## src/rtl/fifo_flex_pkg.sv

```systemverilog
// Shared helpers for the flexible-depth single-clock FIFO.
// Provides the level/threshold width function and the sticky error flag pair.
package fifo_flex_pkg;

    function automatic int cnt_w(input int depth);
        return $clog2(depth + 1);
    endfunction

    typedef struct packed {
        logic overflow;
        logic underflow;
    } fifo_err_t;

endpackage

```

## src/rtl/fifo_wrap_ptr.sv

```systemverilog
// Pointer register counting 0..DEPTH-1 with explicit wrap back to 0.
// Priority: clr over load over inc; ptr_inc_o is the wrapped successor of the current value.
module fifo_wrap_ptr #(
    parameter int DEPTH = 6,
    localparam int PW = (DEPTH > 1) ? $clog2(DEPTH) : 1
) (
    input  logic          clk,
    input  logic          rst,
    input  logic          clr,
    input  logic          load,
    input  logic [PW-1:0] load_val,
    input  logic          inc,
    output logic [PW-1:0] ptr_o,
    output logic [PW-1:0] ptr_inc_o
);

    logic [PW-1:0] ptr_q, ptr_d;

    assign ptr_inc_o = (ptr_q == PW'(DEPTH - 1)) ? '0 : ptr_q + 1'b1;
    assign ptr_o     = ptr_q;

    always_comb begin
        ptr_d = ptr_q;
        if (clr) begin
            ptr_d = '0;
        end else if (load) begin
            ptr_d = load_val;
        end else if (inc) begin
            ptr_d = ptr_inc_o;
        end
    end

    always_ff @(posedge clk or posedge rst) begin
        if (rst) begin
            ptr_q <= '0;
        end else begin
            ptr_q <= ptr_d;
        end
    end

endmodule

```

## src/rtl/fifo_sc_flex.sv

```systemverilog
// Single-clock FIFO of arbitrary depth with programmable almost flags and sticky errors.
// Define FIFO_SC_FLEX_PKT_EN to enable packet commit/discard on the write side.
module fifo_sc_flex
    import fifo_flex_pkg::*;
#(
    parameter int WIDTH      = 8,
    parameter int DEPTH      = 6,
    parameter int SHOW_AHEAD = 1,
    localparam int CNT_W     = cnt_w(DEPTH),
    localparam int PW        = (DEPTH > 1) ? $clog2(DEPTH) : 1
) (
    input  logic             clk,
    input  logic             rst,
    input  logic             flush,
    input  logic             wen,
    input  logic [WIDTH-1:0] wdata,
    input  logic             ren,
    output logic [WIDTH-1:0] q,
    output logic [CNT_W-1:0] level,
    input  logic [CNT_W-1:0] afull_th,
    input  logic [CNT_W-1:0] aempty_th,
    output logic             almost_full,
    output logic             full,
    output logic             almost_empty,
    output logic             empty,
    output logic             overflow,
    output logic             underflow,
    input  logic             err_clr,
    input  logic             wcommit,
    input  logic             wdiscard
);

    logic [WIDTH-1:0] mem [DEPTH];
    logic [PW-1:0]    rd_ptr, rd_ptr_inc, wr_ptr, wr_ptr_inc;
    logic [CNT_W-1:0] level_q, level_d;
    fifo_err_t        err_q, err_d;
    logic [WIDTH-1:0] q_q, q_d;
    logic             rd_ok, wr_ok, wr_keep, full_int;
    logic             wr_load;
    logic [PW-1:0]    wr_load_val;
    logic             unused_ptr;

`ifdef FIFO_SC_FLEX_PKT_EN
    logic [CNT_W-1:0] unc_q, unc_d;
    logic [PW-1:0]    cm_ptr, unused_cm_inc;
    logic             cm_load;
    logic [PW-1:0]    cm_val;

    // Capacity counts speculative entries too; readers only see committed ones.
    assign full_int    = (CNT_W'(level_q + unc_q) == CNT_W'(DEPTH));
    assign wr_keep     = wr_ok && !wdiscard;
    assign wr_load     = !flush && wdiscard;
    assign wr_load_val = cm_ptr;
    assign cm_load     = !flush && wcommit && !wdiscard;
    assign cm_val      = wr_keep ? wr_ptr_inc : wr_ptr;

    always_comb begin
        level_d = level_q;
        unc_d   = unc_q;
        if (flush) begin
            level_d = '0;
            unc_d   = '0;
        end else begin
            level_d = level_q - CNT_W'(rd_ok);
            if (wdiscard) begin
                unc_d = '0;
            end else if (wcommit) begin
                level_d = level_d + unc_q + CNT_W'(wr_keep);
                unc_d   = '0;
            end else begin
                unc_d = unc_q + CNT_W'(wr_keep);
            end
        end
    end

    fifo_wrap_ptr #(.DEPTH(DEPTH)) u_cm_ptr (
        .clk       (clk),
        .rst       (rst),
        .clr       (flush),
        .load      (cm_load),
        .load_val  (cm_val),
        .inc       (1'b0),
        .ptr_o     (cm_ptr),
        .ptr_inc_o (unused_cm_inc)
    );

    assign unused_ptr = &{1'b0, unused_cm_inc, rd_ptr_inc};
`else
    assign full_int    = (level_q == CNT_W'(DEPTH));
    assign wr_keep     = wr_ok;
    assign wr_load     = 1'b0;
    assign wr_load_val = '0;

    always_comb begin
        level_d = level_q;
        if (flush) begin
            level_d = '0;
        end else begin
            level_d = level_q + CNT_W'(wr_ok) - CNT_W'(rd_ok);
        end
    end

    // Packet controls are present on the port list but have no effect here.
    assign unused_ptr = &{1'b0, wcommit, wdiscard, wr_ptr_inc, rd_ptr_inc};
`endif

    assign empty = (level_q == '0);
    assign full  = full_int;
    assign level = level_q;
    assign rd_ok = !flush && ren && !empty;
    assign wr_ok = !flush && wen && (!full_int || rd_ok);

    assign almost_full  = (afull_th != '0) && (level_q >= afull_th);
    assign almost_empty = (aempty_th != '0) && (level_q <= aempty_th);

    always_comb begin
        err_d.overflow  = (err_q.overflow && !err_clr) || (!flush && wen && !wr_ok);
        err_d.underflow = (err_q.underflow && !err_clr) || (!flush && ren && !rd_ok);
    end

    assign overflow  = err_q.overflow;
    assign underflow = err_q.underflow;

    fifo_wrap_ptr #(.DEPTH(DEPTH)) u_rd_ptr (
        .clk       (clk),
        .rst       (rst),
        .clr       (flush),
        .load      (1'b0),
        .load_val  ('0),
        .inc       (rd_ok),
        .ptr_o     (rd_ptr),
        .ptr_inc_o (rd_ptr_inc)
    );

    fifo_wrap_ptr #(.DEPTH(DEPTH)) u_wr_ptr (
        .clk       (clk),
        .rst       (rst),
        .clr       (flush),
        .load      (wr_load),
        .load_val  (wr_load_val),
        .inc       (wr_keep),
        .ptr_o     (wr_ptr),
        .ptr_inc_o (wr_ptr_inc)
    );

    always_ff @(posedge clk) begin
        if (wr_ok) begin
            mem[wr_ptr] <= wdata;
        end
    end

    // Show-ahead holds the last shown head while empty so flush leaves q untouched.
    always_comb begin
        q_d = q_q;
        if (SHOW_AHEAD != 0) begin
            if (!empty) begin
                q_d = mem[rd_ptr];
            end
        end else if (rd_ok) begin
            q_d = mem[rd_ptr];
        end
    end

    assign q = (SHOW_AHEAD != 0) ? q_d : q_q;

    always_ff @(posedge clk or posedge rst) begin
        if (rst) begin
            level_q <= '0;
            err_q   <= '0;
            q_q     <= '0;
`ifdef FIFO_SC_FLEX_PKT_EN
            unc_q   <= '0;
`endif
        end else begin
            level_q <= level_d;
            err_q   <= err_d;
            q_q     <= q_d;
`ifdef FIFO_SC_FLEX_PKT_EN
            unc_q   <= unc_d;
`endif
        end
    end

endmodule
```

## config.mk

```make
export PLATFORM = ihp-sg13g2
export DESIGN_NAME = fifo_sc_flex
export DESIGN_NICKNAME = d
export VERILOG_FILES = /design/src/rtl/fifo_flex_pkg.sv /design/src/rtl/fifo_wrap_ptr.sv /design/src/rtl/fifo_sc_flex.sv
export SDC_FILE = /design/constraint.sdc
export NUM_CORES = 1
export LEC_CHECK = 0
export ABC_AREA = 1
export BUFFER_PORTS_ARGS = -buffer_cell sg13g2_buf_2
export CAP_MARGIN = 20
export CORE_ASPECT_RATIO = 0.7
export CORE_MARGIN = 20
export CORE_UTILIZATION = 62
export DETAILED_ROUTE_END_ITERATION = 6
export PLACE_DENSITY_LB_ADDON = 0.08
export SYNTH_ARGS = -nofsm -noshare
export SYNTH_HDL_FRONTEND = slang
export SYNTH_SLANG_ARGS = --single-unit
export TNS_END_PERCENT = 50
```

## constraint.sdc

```tcl
create_clock -name clk -period 2.4 [get_ports clk]
set_input_delay 0 -clock clk [delete_from_list [all_inputs] [get_ports clk]]
set_output_delay 0 -clock clk [all_outputs]
set_load 0.01 [all_outputs]
```

==> results of run 1 <==
[how the worst min path moves through the flow]
| stage | start | endpoint | slack (ps) | cells after the start |
|---|---|---|---|---|
| after floorplan | flush | level[0] | 60 | 1 |
| after global placement | err_clr | overflow | 140 | 2 |
| after detailed placement | err_clr | overflow | 150 | 2 |
| after CTS | rst | overflow | 50 | 2 |
| after global routing | rst | overflow | 40 | 2 |
| final | rst | overflow | 50 | 2 |
[layer usage]
| metal | wire [microns] | up-vias |
|---|---|---|
| Metal1 | - | 1413 |
| Metal2 | 5450 | 1245 |
| Metal3 | 4450 | 64 |
| Metal4 | 399 | 0 |
| Metal5 | 0 | - |
[where the power goes]
part           switching (W)  internal (W)
registers          0.0000818       0.00185
logic               0.000346      0.000273
clock network       0.000324      0.000518
total               0.000752       0.00264
[sequential cells by signal (all words and copies together) (netlist names)]
name / flops
level: 3
overflow: 1
mem: 48
u_rd_ptr.ptr_o: 3
underflow: 1
q_q: 8
u_wr_ptr.ptr_o: 3
[kinds of logic after synthesis]
logic type                count (synthesis)  share of synthesized area
AOI/OAI and AO/OA                        97                      0.157
muxes                                     8                     0.0247
xor gates and xnor gates                  1                    0.00247
other                                     1                    0.00123
and+or+nand+nor                         125                      0.176
buffers and inverters                    45                     0.0811
DFF                                      67                      0.558
[synthesized netlist by cell type (all sizes together)]
master / instances / area, sq um
nor2b: 4 / 43.5
xnor2: 1 / 14.5
inv: 28 / 163
nand2: 68 / 508
dfrbpq: 67 / 3280
mux2: 8 / 145
nand3: 16 / 145
and3: 1 / 12.7
nand2b: 18 / 163
buf: 17 / 314
a21o: 3 / 38.1
o21ai: 64 / 581
nor3: 4 / 43.5
a21oi: 17 / 160
nor2: 12 / 98.0
nand4: 2 / 21.8
a22oi: 12 / 130
a221oi: 1 / 14.5
tiehi: 1 / 7.26
[through the flow]
stage / hold slack [ps] / cell area [sq um]
after CTS: 48.0 / 7080
after global placement: 143 / 6410
after detailed placement: 147 / 6410
after floorplan: 58.7 / 6230
final: 54.9 / 7080
after global routing: 41.4 / 7080
[area by class of cell]
cell class / instances / area (sq um)
tie: 48 / 348
clock buffer: 17 / 392
multi-input combinational: 231 / 2120
fill: 346 / 1700
inverter: 28 / 163
sequential: 67 / 3280
timing repair buffer: 72 / 706
clock inverter: 13 / 70.8
==> metrics.yaml, run 1 <==
netlist_area_sq_um: 5890
total_leakage_power_nw: 155
yosys_warnings: 1
finalWorstSetupSlack_ps: 676
postLayoutCoreUtil: 0.806
cp_num_buf_inv: 4
bufs_on_longest_clock_path: 2
post_cts_hold_buffer_count: 13
avgRoutedWirePerCell_microns: 21.6
cp_data_arrival_time_ps: 1720
core_region_area_sq_um: 8780
cp_required_ps: 2400
worstMarginPinSlew_ps: 330
num_vias: 2722
drive_above_1_share: 0.143
critical_path_peak_fanout: 8
status: "finished, violations left"
r2r_end: "mem[3][5]"
layout.cells.most_common: "dfrbpq_1"
final_min_period_over_clock_period: 0.718
globalRouteTotalUtil: 0.0779
die_area_sq_um: 19000
worst_path_dominant_cell_family: "buffers and inverters"
finalClockSkew_ps: 9.77
setup_viol: 0
syn2layout_area_growth_pct: 20.3
clock_sink_count: 67
metal4_usage: 0.00275
timing.reg2reg.worst_path_depth: 10
worstSetupPathDepth: 9
cp-endpoint: "q[7]"
path_clk_slew_ps: 30
post_cts_resize_count: 0
n_tap_cell: 0
unique_cell_type_count_in_the_yosys_netlist: 30
ir_worst_vdd_uv: 6200
groute.layer.metal2.usage: 0.198
vias_in_the_first_global_route: 2731
regToRegStartpoint: "level[1]"
drt-initial-drc-count: 114
startpoint: "u_rd_ptr.ptr_o[0]"
worst-r2r-setup-slack_ps: 960
max_stage_delay_ps: 270
criticalPathCategory: "register to output pin"
aggregate_routed_wire_length_microns: 10300
antenna_cells_inserted: 0
grt.busiest_layer: "Metal2"
slowest_cell_on_the_critical_path: "dfrbpq_1"
drv.max_cap_violation_count: 0
initial_antenna_violation_count: 0
rows: 20
clock_root_buffer: "buf_4"
final_net_count: 487
grt_overflow_total: 0
synthCells: 344
layout.cells.most_common_list: "dfrbpq_1 (67), nand2_1 (64), o21ai_1 (64)"
finish.cell_count_without_fillers: 476
grt_setup_unrepaired: "no"
setup-tns-final_ps: 0
power.density_nw_per_um2: 479
initial_core_util: 0.670
io_pins: 39
grt_max_degree: 17
grtUsagemetal3: 0.122
design_power_w: 0.00339
max_freq_ghz: 0.580
critPathLaunchType: "register"
final_hold_viol_count: 0
chipHeight_microns: 122
firstDrtPassIters: 4
die_width_microns: 156
violations: "max-fanout violations"
crit_path_cell_trace: "buf_1 > inv_1 > buf_1 > nand2b_1 > nand3_1 > a21oi_1 > a21oi_1 > o21ai_1 > buf_2"
slew_viol_final: 0
final_antenna_net_count: 0
cts_setup_buffers: 0
insertion_delay_ps: 330
synth_seq_cells: 67
detailed_route_vias_per_instance: 5.72
cts_inserted_buffers: 17
grt_first_pass_wirelength_microns: 16500
globalplace.congestion: 0.491
cts_htree_levels: 4
hpwl_microns: 7650
finalCriticalPeriod_ps: 1720
number_of_input_and_output_port_buffers_inserted: 36
placed_cells: 433
synth-seq-area-share: 0.558
pre_cts_slack_ps: 976
worst_hold_path_type: "input port to async pin"
cts_tree: "done"
synth_area_per_cell_sq_um: 17.1
slew_headroom: 0.868
drc_errors: 0
max_fanout_violation_count: 1
setup.worst_path.end_class: "output pin"
No activity file was read; power rests on OpenSTA's default activity.
==> inputs of run 2 (changes only) <==
--- a/config.mk
+++ b/config.mk
@@ -10,7 +10,7 @@
 export CAP_MARGIN = 20
 export CORE_ASPECT_RATIO = 0.7
 export CORE_MARGIN = 20
-export CORE_UTILIZATION = 62
+export CORE_UTILIZATION = 58
 export DETAILED_ROUTE_END_ITERATION = 6
 export PLACE_DENSITY_LB_ADDON = 0.08
 export SYNTH_ARGS = -nofsm -noshare
==> constraint.sdc (replaced) <==
create_clock -name clk -period 1.68 [get_ports clk]
set_input_delay 0 -clock clk [delete_from_list [all_inputs] [get_ports clk]]
set_output_delay 0 -clock clk [all_outputs]
set_load 0.01 [all_outputs]
==> run 2 against run 1 <==
Effect of this change:
- the run still ends with max-fanout violations unresolved
- critical path type unchanged
- cell count did not move
- combinational power rose by 45%
- hold slack got worse by 39 ps
==> metrics.yaml, run 2 (same netlist as run 1, synthesis figures left out) <==
violations: "max-fanout violations"  # unchanged
slew_viol_final: 0  # unchanged
finish.instance_area_sq_um: 7100  # was 7080 sq um
slew_headroom: 0.838  # was 0.868
worst_hold_path_type: "input port to async pin"  # unchanged
slowest_cell_on_the_critical_path: "dfrbpq_1"  # unchanged
status: "finished, violations left"  # unchanged
regToRegStartpoint: "level[1]"  # unchanged
antenna_cells_inserted: 0  # unchanged
cts_setup_buffers: 0  # unchanged
cp_required_ps: 1680  # was 2400 ps
clock_sink_count: 67  # unchanged
r2r_end: "mem[1][1]"  # was mem[3][5]
finalCriticalPeriod_ps: 1520
power.density_nw_per_um2: 683  # was 479 nW/um^2
multiInputGateArea_sq_um: 2120  # unchanged
register_area_sq_um: 3280  # unchanged
cts_tree: "done"  # unchanged
grt_first_pass_wirelength_microns: 17000  # was 16500 microns
hpwl_microns: 7970  # was 7650 microns
worst-r2r-setup-slack_ps: 320  # was 960 ps
grt_setup_unrepaired: "no"  # unchanged
final_min_period_over_clock_period: 0.902
criticalPathCategory: "register to output pin"  # unchanged
chipHeight_microns: 124  # was 122 microns
die_area_sq_um: 19900  # was 19000 sq um
drv.max_cap_violation_count: 0  # unchanged
finalClockSkew_ps: 3.45  # was 9.77 ps
worstMarginPinSlew_ps: 406  # was 330 ps
max_freq_ghz: 0.660
ir_worst_vdd_uv: 18500  # was 6200 uV
design_power_w: 0.00485  # was 0.00339 W
grt_overflow_total: 0  # unchanged
initial_antenna_violation_count: 0  # unchanged
drt-initial-drc-count: 96  # was 114
clock_root_buffer: "buf_4"  # unchanged
timing.reg2reg.worst_path_depth: 8  # was 10
timing.critical_path.mode_cell: "a21oi_1"
cts_inserted_buffers: 17  # unchanged
globalplace.congestion: 0.509  # was 0.491
cts_htree_levels: 4  # unchanged
cp_data_arrival_time_ps: 1520  # was 1720 ps
startpoint: "u_rd_ptr.ptr_o[0]"  # unchanged
layout.cells.most_common_list: "dfrbpq_1 (67), nand2_1 (64), o21ai_1 (64)"  # unchanged
critPathLaunchType: "register"  # unchanged
initial_core_util: 0.618  # was 0.670
setup.worst_path.end_class: "output pin"  # unchanged
setup-tns-final_ps: 0  # unchanged
avgRoutedWirePerCell_microns: 22.3  # was 21.6 microns
final_hold_viol_count: 0  # unchanged
layout.cells.most_common: "dfrbpq_1"  # unchanged
number_of_flip_flops_under_the_largest_register_name: 48  # unchanged
critical_path_peak_fanout: 8  # unchanged
insertion_delay_ps: 330  # about the same
fillCellCount: 436  # was 346
number_of_input_and_output_port_buffers_inserted: 36  # unchanged
path_clk_slew_ps: 30  # about the same
die_width_microns: 160  # was 156 microns
max_stage_delay_ps: 200  # was 270 ps
final_antenna_net_count: 0  # unchanged
drive_above_1_share: 0.153  # was 0.143
vias_in_the_first_global_route: 2741  # was 2731
syn2layout_area_growth_pct: 20.7  # was 20.3%
largest_registers: "mem: 48 flops, q_q: 8 flops"  # unchanged
cp-endpoint: "q[2]"  # was q[7]
core_region_area_sq_um: 9530  # was 8780 sq um
rows: 21  # was 20
detailed_route_vias_per_instance: 5.63  # was 5.72
grt_max_degree: 17  # unchanged
total_leakage_power_nw: 195  # was 155 nW
setup_viol: 0  # unchanged
io_pins: 39  # unchanged
num_vias: 2681  # was 2722
dpl_cell_area_sq_um: 6420  # was 6410 sq um
final_net_count: 487  # unchanged
aggregate_routed_wire_length_microns: 10600  # was 10300 microns
globalRouteTotalUtil: 0.0746  # was 0.0779
firstDrtPassIters: 4  # unchanged
bufs_on_longest_clock_path: 2  # unchanged
postLayoutCoreUtil: 0.746  # was 0.806
max_flop_register: "mem"  # unchanged
drc_errors: 0  # unchanged
max_fanout_violation_count: 1  # unchanged
n_tap_cell: 0  # unchanged
crit_path_cell_trace: "buf_1 > nand2_1 > inv_1 > a22oi_1 > a21oi_1 > a21oi_1 > o21ai_1 > buf_2"  # was buf_1 > inv_1 > buf_1 > nand2b_1 > nand3_1 > a21oi_1 > a21oi_1 > o21ai_1 > buf_2
-- run 2: changes by cell type in the layout (fill, tap and decap cells not counted) --
cell   previous run  this run
buf_1            23        19
inv_2             3         4
buf_2            36        38
buf_4             1         3
inv_1            37        36
-- run 2: layout make-up --
cell class	count	area share
inverter	28	0.0232
multi-input combinational	231	0.298
timing repair buffer	72	0.102
clock buffer	17	0.0552
clock inverter	13	0.00996
sequential	67	0.462
tie	48	0.0491
-- run 2: worst min path at each step --
stage,cells after the start,from,end
3_3_place_gp,2,err_clr,overflow
4_1_cts,2,rst,underflow
5_1_grt,2,rst,underflow
6_report,2,rst,underflow
3_5_place_dp,2,err_clr,overflow
2_1_floorplan,1,flush,level[0]
-- run 2: through the flow --
stage,hold WS (ps),cells,worst slack [ps]
2_1_floorplan,58.7,391,586
3_3_place_gp,146,433,385
3_5_place_dp,152,433,322
4_1_cts,12.9,476,47.1
5_1_grt,26.2,476,5.88
6_report,15.5,476,164
-- run 2: routing by layer --
| metal | GRT usage | wire length (microns) | part of all wire | vias to the layer above |
|---|---|---|---|---|
| Metal1 | - | - | - | 1407 |
| Metal2 | 0.183 | 5510 | 0.52 | 1217 |
| Metal3 | 0.123 | 4820 | 0.45 | 57 |
| Metal4 | 0.000228 | 281 | 0.026 | 0 |
| Metal5 | 0 | 0 | 0 | - |
-- run 2: power by group --
part,switching [W],total [W],internal [W]
combinational,0.000504,0.000900,0.000397
sequential,0.000114,0.00275,0.00264
clock,0.000457,0.00120,0.000740
total,0.00107,0.00485,0.00377
-- run 2: repair_timing --
item,4_1_cts,5_1_grt
hold buffers,13,0
setup endpoints to repair,0,4
gates resized for setup,0,2
endpoints found under the hold margin,59,0
-- run 2: worst max-delay path, delay by kind of cell (launching register included) --
kind / cells / cell delay (ps)
buffers and inverters: 3 / 450
AOI/OAI and AO/OA: 4 / 420
DFF: 1 / 200
and+or+nand+nor: 1 / 100
==> inputs of run 3 (changes only) <==
--- a/config.mk
+++ b/config.mk
@@ -10,8 +10,9 @@
 export CAP_MARGIN = 20
 export CORE_ASPECT_RATIO = 0.7
 export CORE_MARGIN = 20
-export CORE_UTILIZATION = 58
+export CORE_UTILIZATION = 50
 export DETAILED_ROUTE_END_ITERATION = 6
+export GPL_TIMING_DRIVEN = 0
 export PLACE_DENSITY_LB_ADDON = 0.08
 export SYNTH_ARGS = -nofsm -noshare
 export SYNTH_HDL_FRONTEND = slang
==> run 3 against run 2 <==
Effect of this change:
- the run still ends with max-fanout violations unresolved
- global-route usage decreased by 0.16 points
- combinational power increased by 9.2%
- non-clock buffer count increased by 13
- sequential share of layout area decreased by 1.8 points
- clock power about the same
- clock skew decreased by 0.72 ps
- register-to-register slack got worse by 40 ps
- setup slack got worse by 37 ps
- critical path depth increased by 2
- core utilization decreased by 8.7 points
- final area increased by 4.1%
- cell count increased by 2.7%
- critical path type unchanged
==> metrics.yaml, run 3 (same netlist as run 1, synthesis figures left out) <==
status: "finished, violations left"  # unchanged
violations: "max-fanout violations"  # unchanged
drc_errors: 0  # unchanged
globalRouteTotalUtil: 0.0730  # was 0.0746
core_region_area_sq_um: 11200  # was 9530 sq um
fillCellCount: 569  # was 436
setup-tns-final_ps: 0  # unchanged
pwr-share-seq: 0.555  # was 0.568
finish.cell_count_without_fillers: 489  # was 476
finalClockSkew_ps: 2.73  # was 3.45 ps
criticalPathCategory: "register to output pin"  # unchanged
antenna_cells_inserted: 0  # unchanged
syn2layout_area_growth_pct: 25.6  # was 20.7%
power_switching_share: 0.228  # was 0.221
clock_root_buffer: "buf_4"  # unchanged
max_fanout_violation_count: 1  # unchanged
design_power_w: 0.00495  # was 0.00485 W
globalplace.congestion: 0.496  # was 0.509
cp_data_arrival_time_ps: 1550  # was 1520 ps
avgRoutedWirePerCell_microns: 23.7  # was 22.3 microns
number_of_flip_flops_under_the_largest_register_name: 48  # unchanged
slew_viol_final: 0  # unchanged
detailed_route_vias_per_instance: 5.53  # was 5.63
layout.cells.most_common_list: "dfrbpq_1 (67), nand2_1 (64), o21ai_1 (64)"  # unchanged
critPathLaunchType: "register"  # unchanged
internal_power_w: 0.00382  # was 0.00377 W
slowest_cell_on_the_critical_path: "dfrbpq_1"  # unchanged
drv.max_cap_violation_count: 0  # unchanged
power.density_nw_per_um2: 670  # was 683 nW/um^2
p_clk_frac: 0.247  # about the same
power_frac_comb: 0.199  # was 0.186
final_hold_viol_count: 0  # unchanged
n_tap_cell: 0  # unchanged
drt-initial-drc-count: 145  # was 96
insertion_delay_ps: 330  # about the same
num_vias: 2706  # was 2681
ir_worst_vdd_uv: 6010  # was 18500 uV
initial_antenna_violation_count: 0  # unchanged
die_width_microns: 170  # was 160 microns
max_flop_register: "mem"  # unchanged
total_leakage_power_nw: 283  # was 195 nW
final_net_count: 500  # was 487
grt_max_degree: 17  # unchanged
hpwl_microns: 8630  # was 7970 microns
aggregate_routed_wire_length_microns: 11600  # was 10600 microns
grt_first_pass_wirelength_microns: 18200  # was 17000 microns
chipHeight_microns: 131  # was 124 microns
rows: 23  # was 21
bufs_on_longest_clock_path: 2  # unchanged
timing.critical_path.mode_cell: "buf_2"  # was a21oi_1
setup_viol: 0  # unchanged
layout.cells.most_common: "dfrbpq_1"  # unchanged
cp_required_ps: 1680  # about the same
final_min_period_over_clock_period: 0.924  # was 0.902
setup.worst_path.end_class: "output pin"  # unchanged
dpl_cell_area_sq_um: 6680  # was 6420 sq um
number_of_input_and_output_port_buffers_inserted: 36  # unchanged
vias_in_the_first_global_route: 2850  # was 2741
clock_sink_count: 67  # unchanged
final_antenna_net_count: 0  # unchanged
slew_headroom: 0.895  # was 0.838
worstMarginPinSlew_ps: 262  # was 406 ps
cts_tree: "done"  # unchanged
worst_hold_path_type: "input port to register"  # was input port to async pin
placed_cells: 444  # was 433
max_stage_delay_ps: 190  # was 200 ps
cts_inserted_buffers: 17  # unchanged
final.hold.worst_slack_ps: 5.27  # was 15.5 ps
grt_overflow_total: 0  # unchanged
path_clk_slew_ps: 30  # about the same
finish.instance_area_sq_um: 7390  # was 7100 sq um
io_pins: 39  # unchanged
largest_registers: "mem: 48 flops, q_q: 8 flops"  # unchanged
firstDrtPassIters: 4  # unchanged
initial_core_util: 0.524  # was 0.618
die_area_sq_um: 22200  # was 19900 sq um
max_freq_ghz: 0.644  # was 0.660 GHz
crit_path_cell_trace: "buf_2 > buf_4 > inv_1 > buf_2 > nand2b_1 > nand3_1 > a21oi_1 > a21oi_1 > o21ai_1 > buf_2"  # was buf_1 > nand2_1 > inv_1 > a22oi_1 > a21oi_1 > a21oi_1 > o21ai_1 > buf_2
worst-r2r-setup-slack_ps: 280  # was 320 ps
critical_path_peak_fanout: 8  # unchanged
grt_setup_unrepaired: "no"  # unchanged
drive_above_1_share: 0.180  # was 0.153
p_sw_w: 0.00113  # was 0.00107 W
finalCriticalPeriod_ps: 1550  # was 1520 ps
cts_htree_levels: 4  # unchanged
[run 3: metal layers]
metal   vias up  wire length, microns  GRT usage
Metal1     1436                     -          -
Metal3       42                  5340      0.123
Metal5        -                    24          0
Metal2     1225                  6000      0.175
Metal4        3                   230          0
[run 3: power groups by stage]
stage / clock network (W) / registers (W) / logic [W]
after floorplan: 0 / 0.00274 / 0.000600
after global placement: 0 / 0.00276 / 0.000875
after detailed placement: 0 / 0.00277 / 0.000925
after CTS: 0.00123 / 0.00275 / 0.000956
after global routing: 0.00130 / 0.00277 / 0.00110
final: 0.00122 / 0.00275 / 0.000983
[run 3: layout make-up]
cell class	count	area, sq um	area share
tie cells	48	348	0.0471
flip-flops and latches	67	3280	0.444
inverters	28	163	0.0221
repair buffers	68	697	0.0943
multi-input cells	231	2120	0.287
clock buffers	17	392	0.0530
clock inverters	13	70.8	0.00958
plain buffers	17	314	0.0425
[run 3: path summary, 6_finish.rpt]
check                                        from         to  cells past startpoint
worst max-delay path            u_rd_ptr.ptr_o[0]       q[3]                     10
worst min-delay path                     wdata[4]  mem[3][4]                      3
worst max register to register           level[1]  mem[1][6]                     11
worst min register to register          mem[4][6]  mem[4][6]                      2
max in group asynchronous                     rst     q_q[4]                      4
min in group asynchronous                     rst     q_q[3]                      3
[run 3: worst max-delay path, delay by kind of cell, from the launching register on]
family	cells	cell delay, ps
flip-flops	1	190
buffers and inverters	5	530
AO/OA/AOI/OAI	3	340
AND/OR/NAND/NOR	2	160
[run 3: metrics by stage]
step / setup slack, ps / util
final: 127 / 0.658
after global routing: 4.51 / 0.658
after CTS: 22.6 / 0.654
after detailed placement: 244 / 0.595
after global placement: 382 / 0.584
after floorplan: 586 / -
[run 3: timing repair]
item                                   in CTS  in global routing
setup endpoints to repair                   8                  7
pin swaps                                   0                  4
setup buffers                               0                  3
resized for setup                           3                  3
endpoints found under the hold margin      48                  0
hold buffers                               12                  0
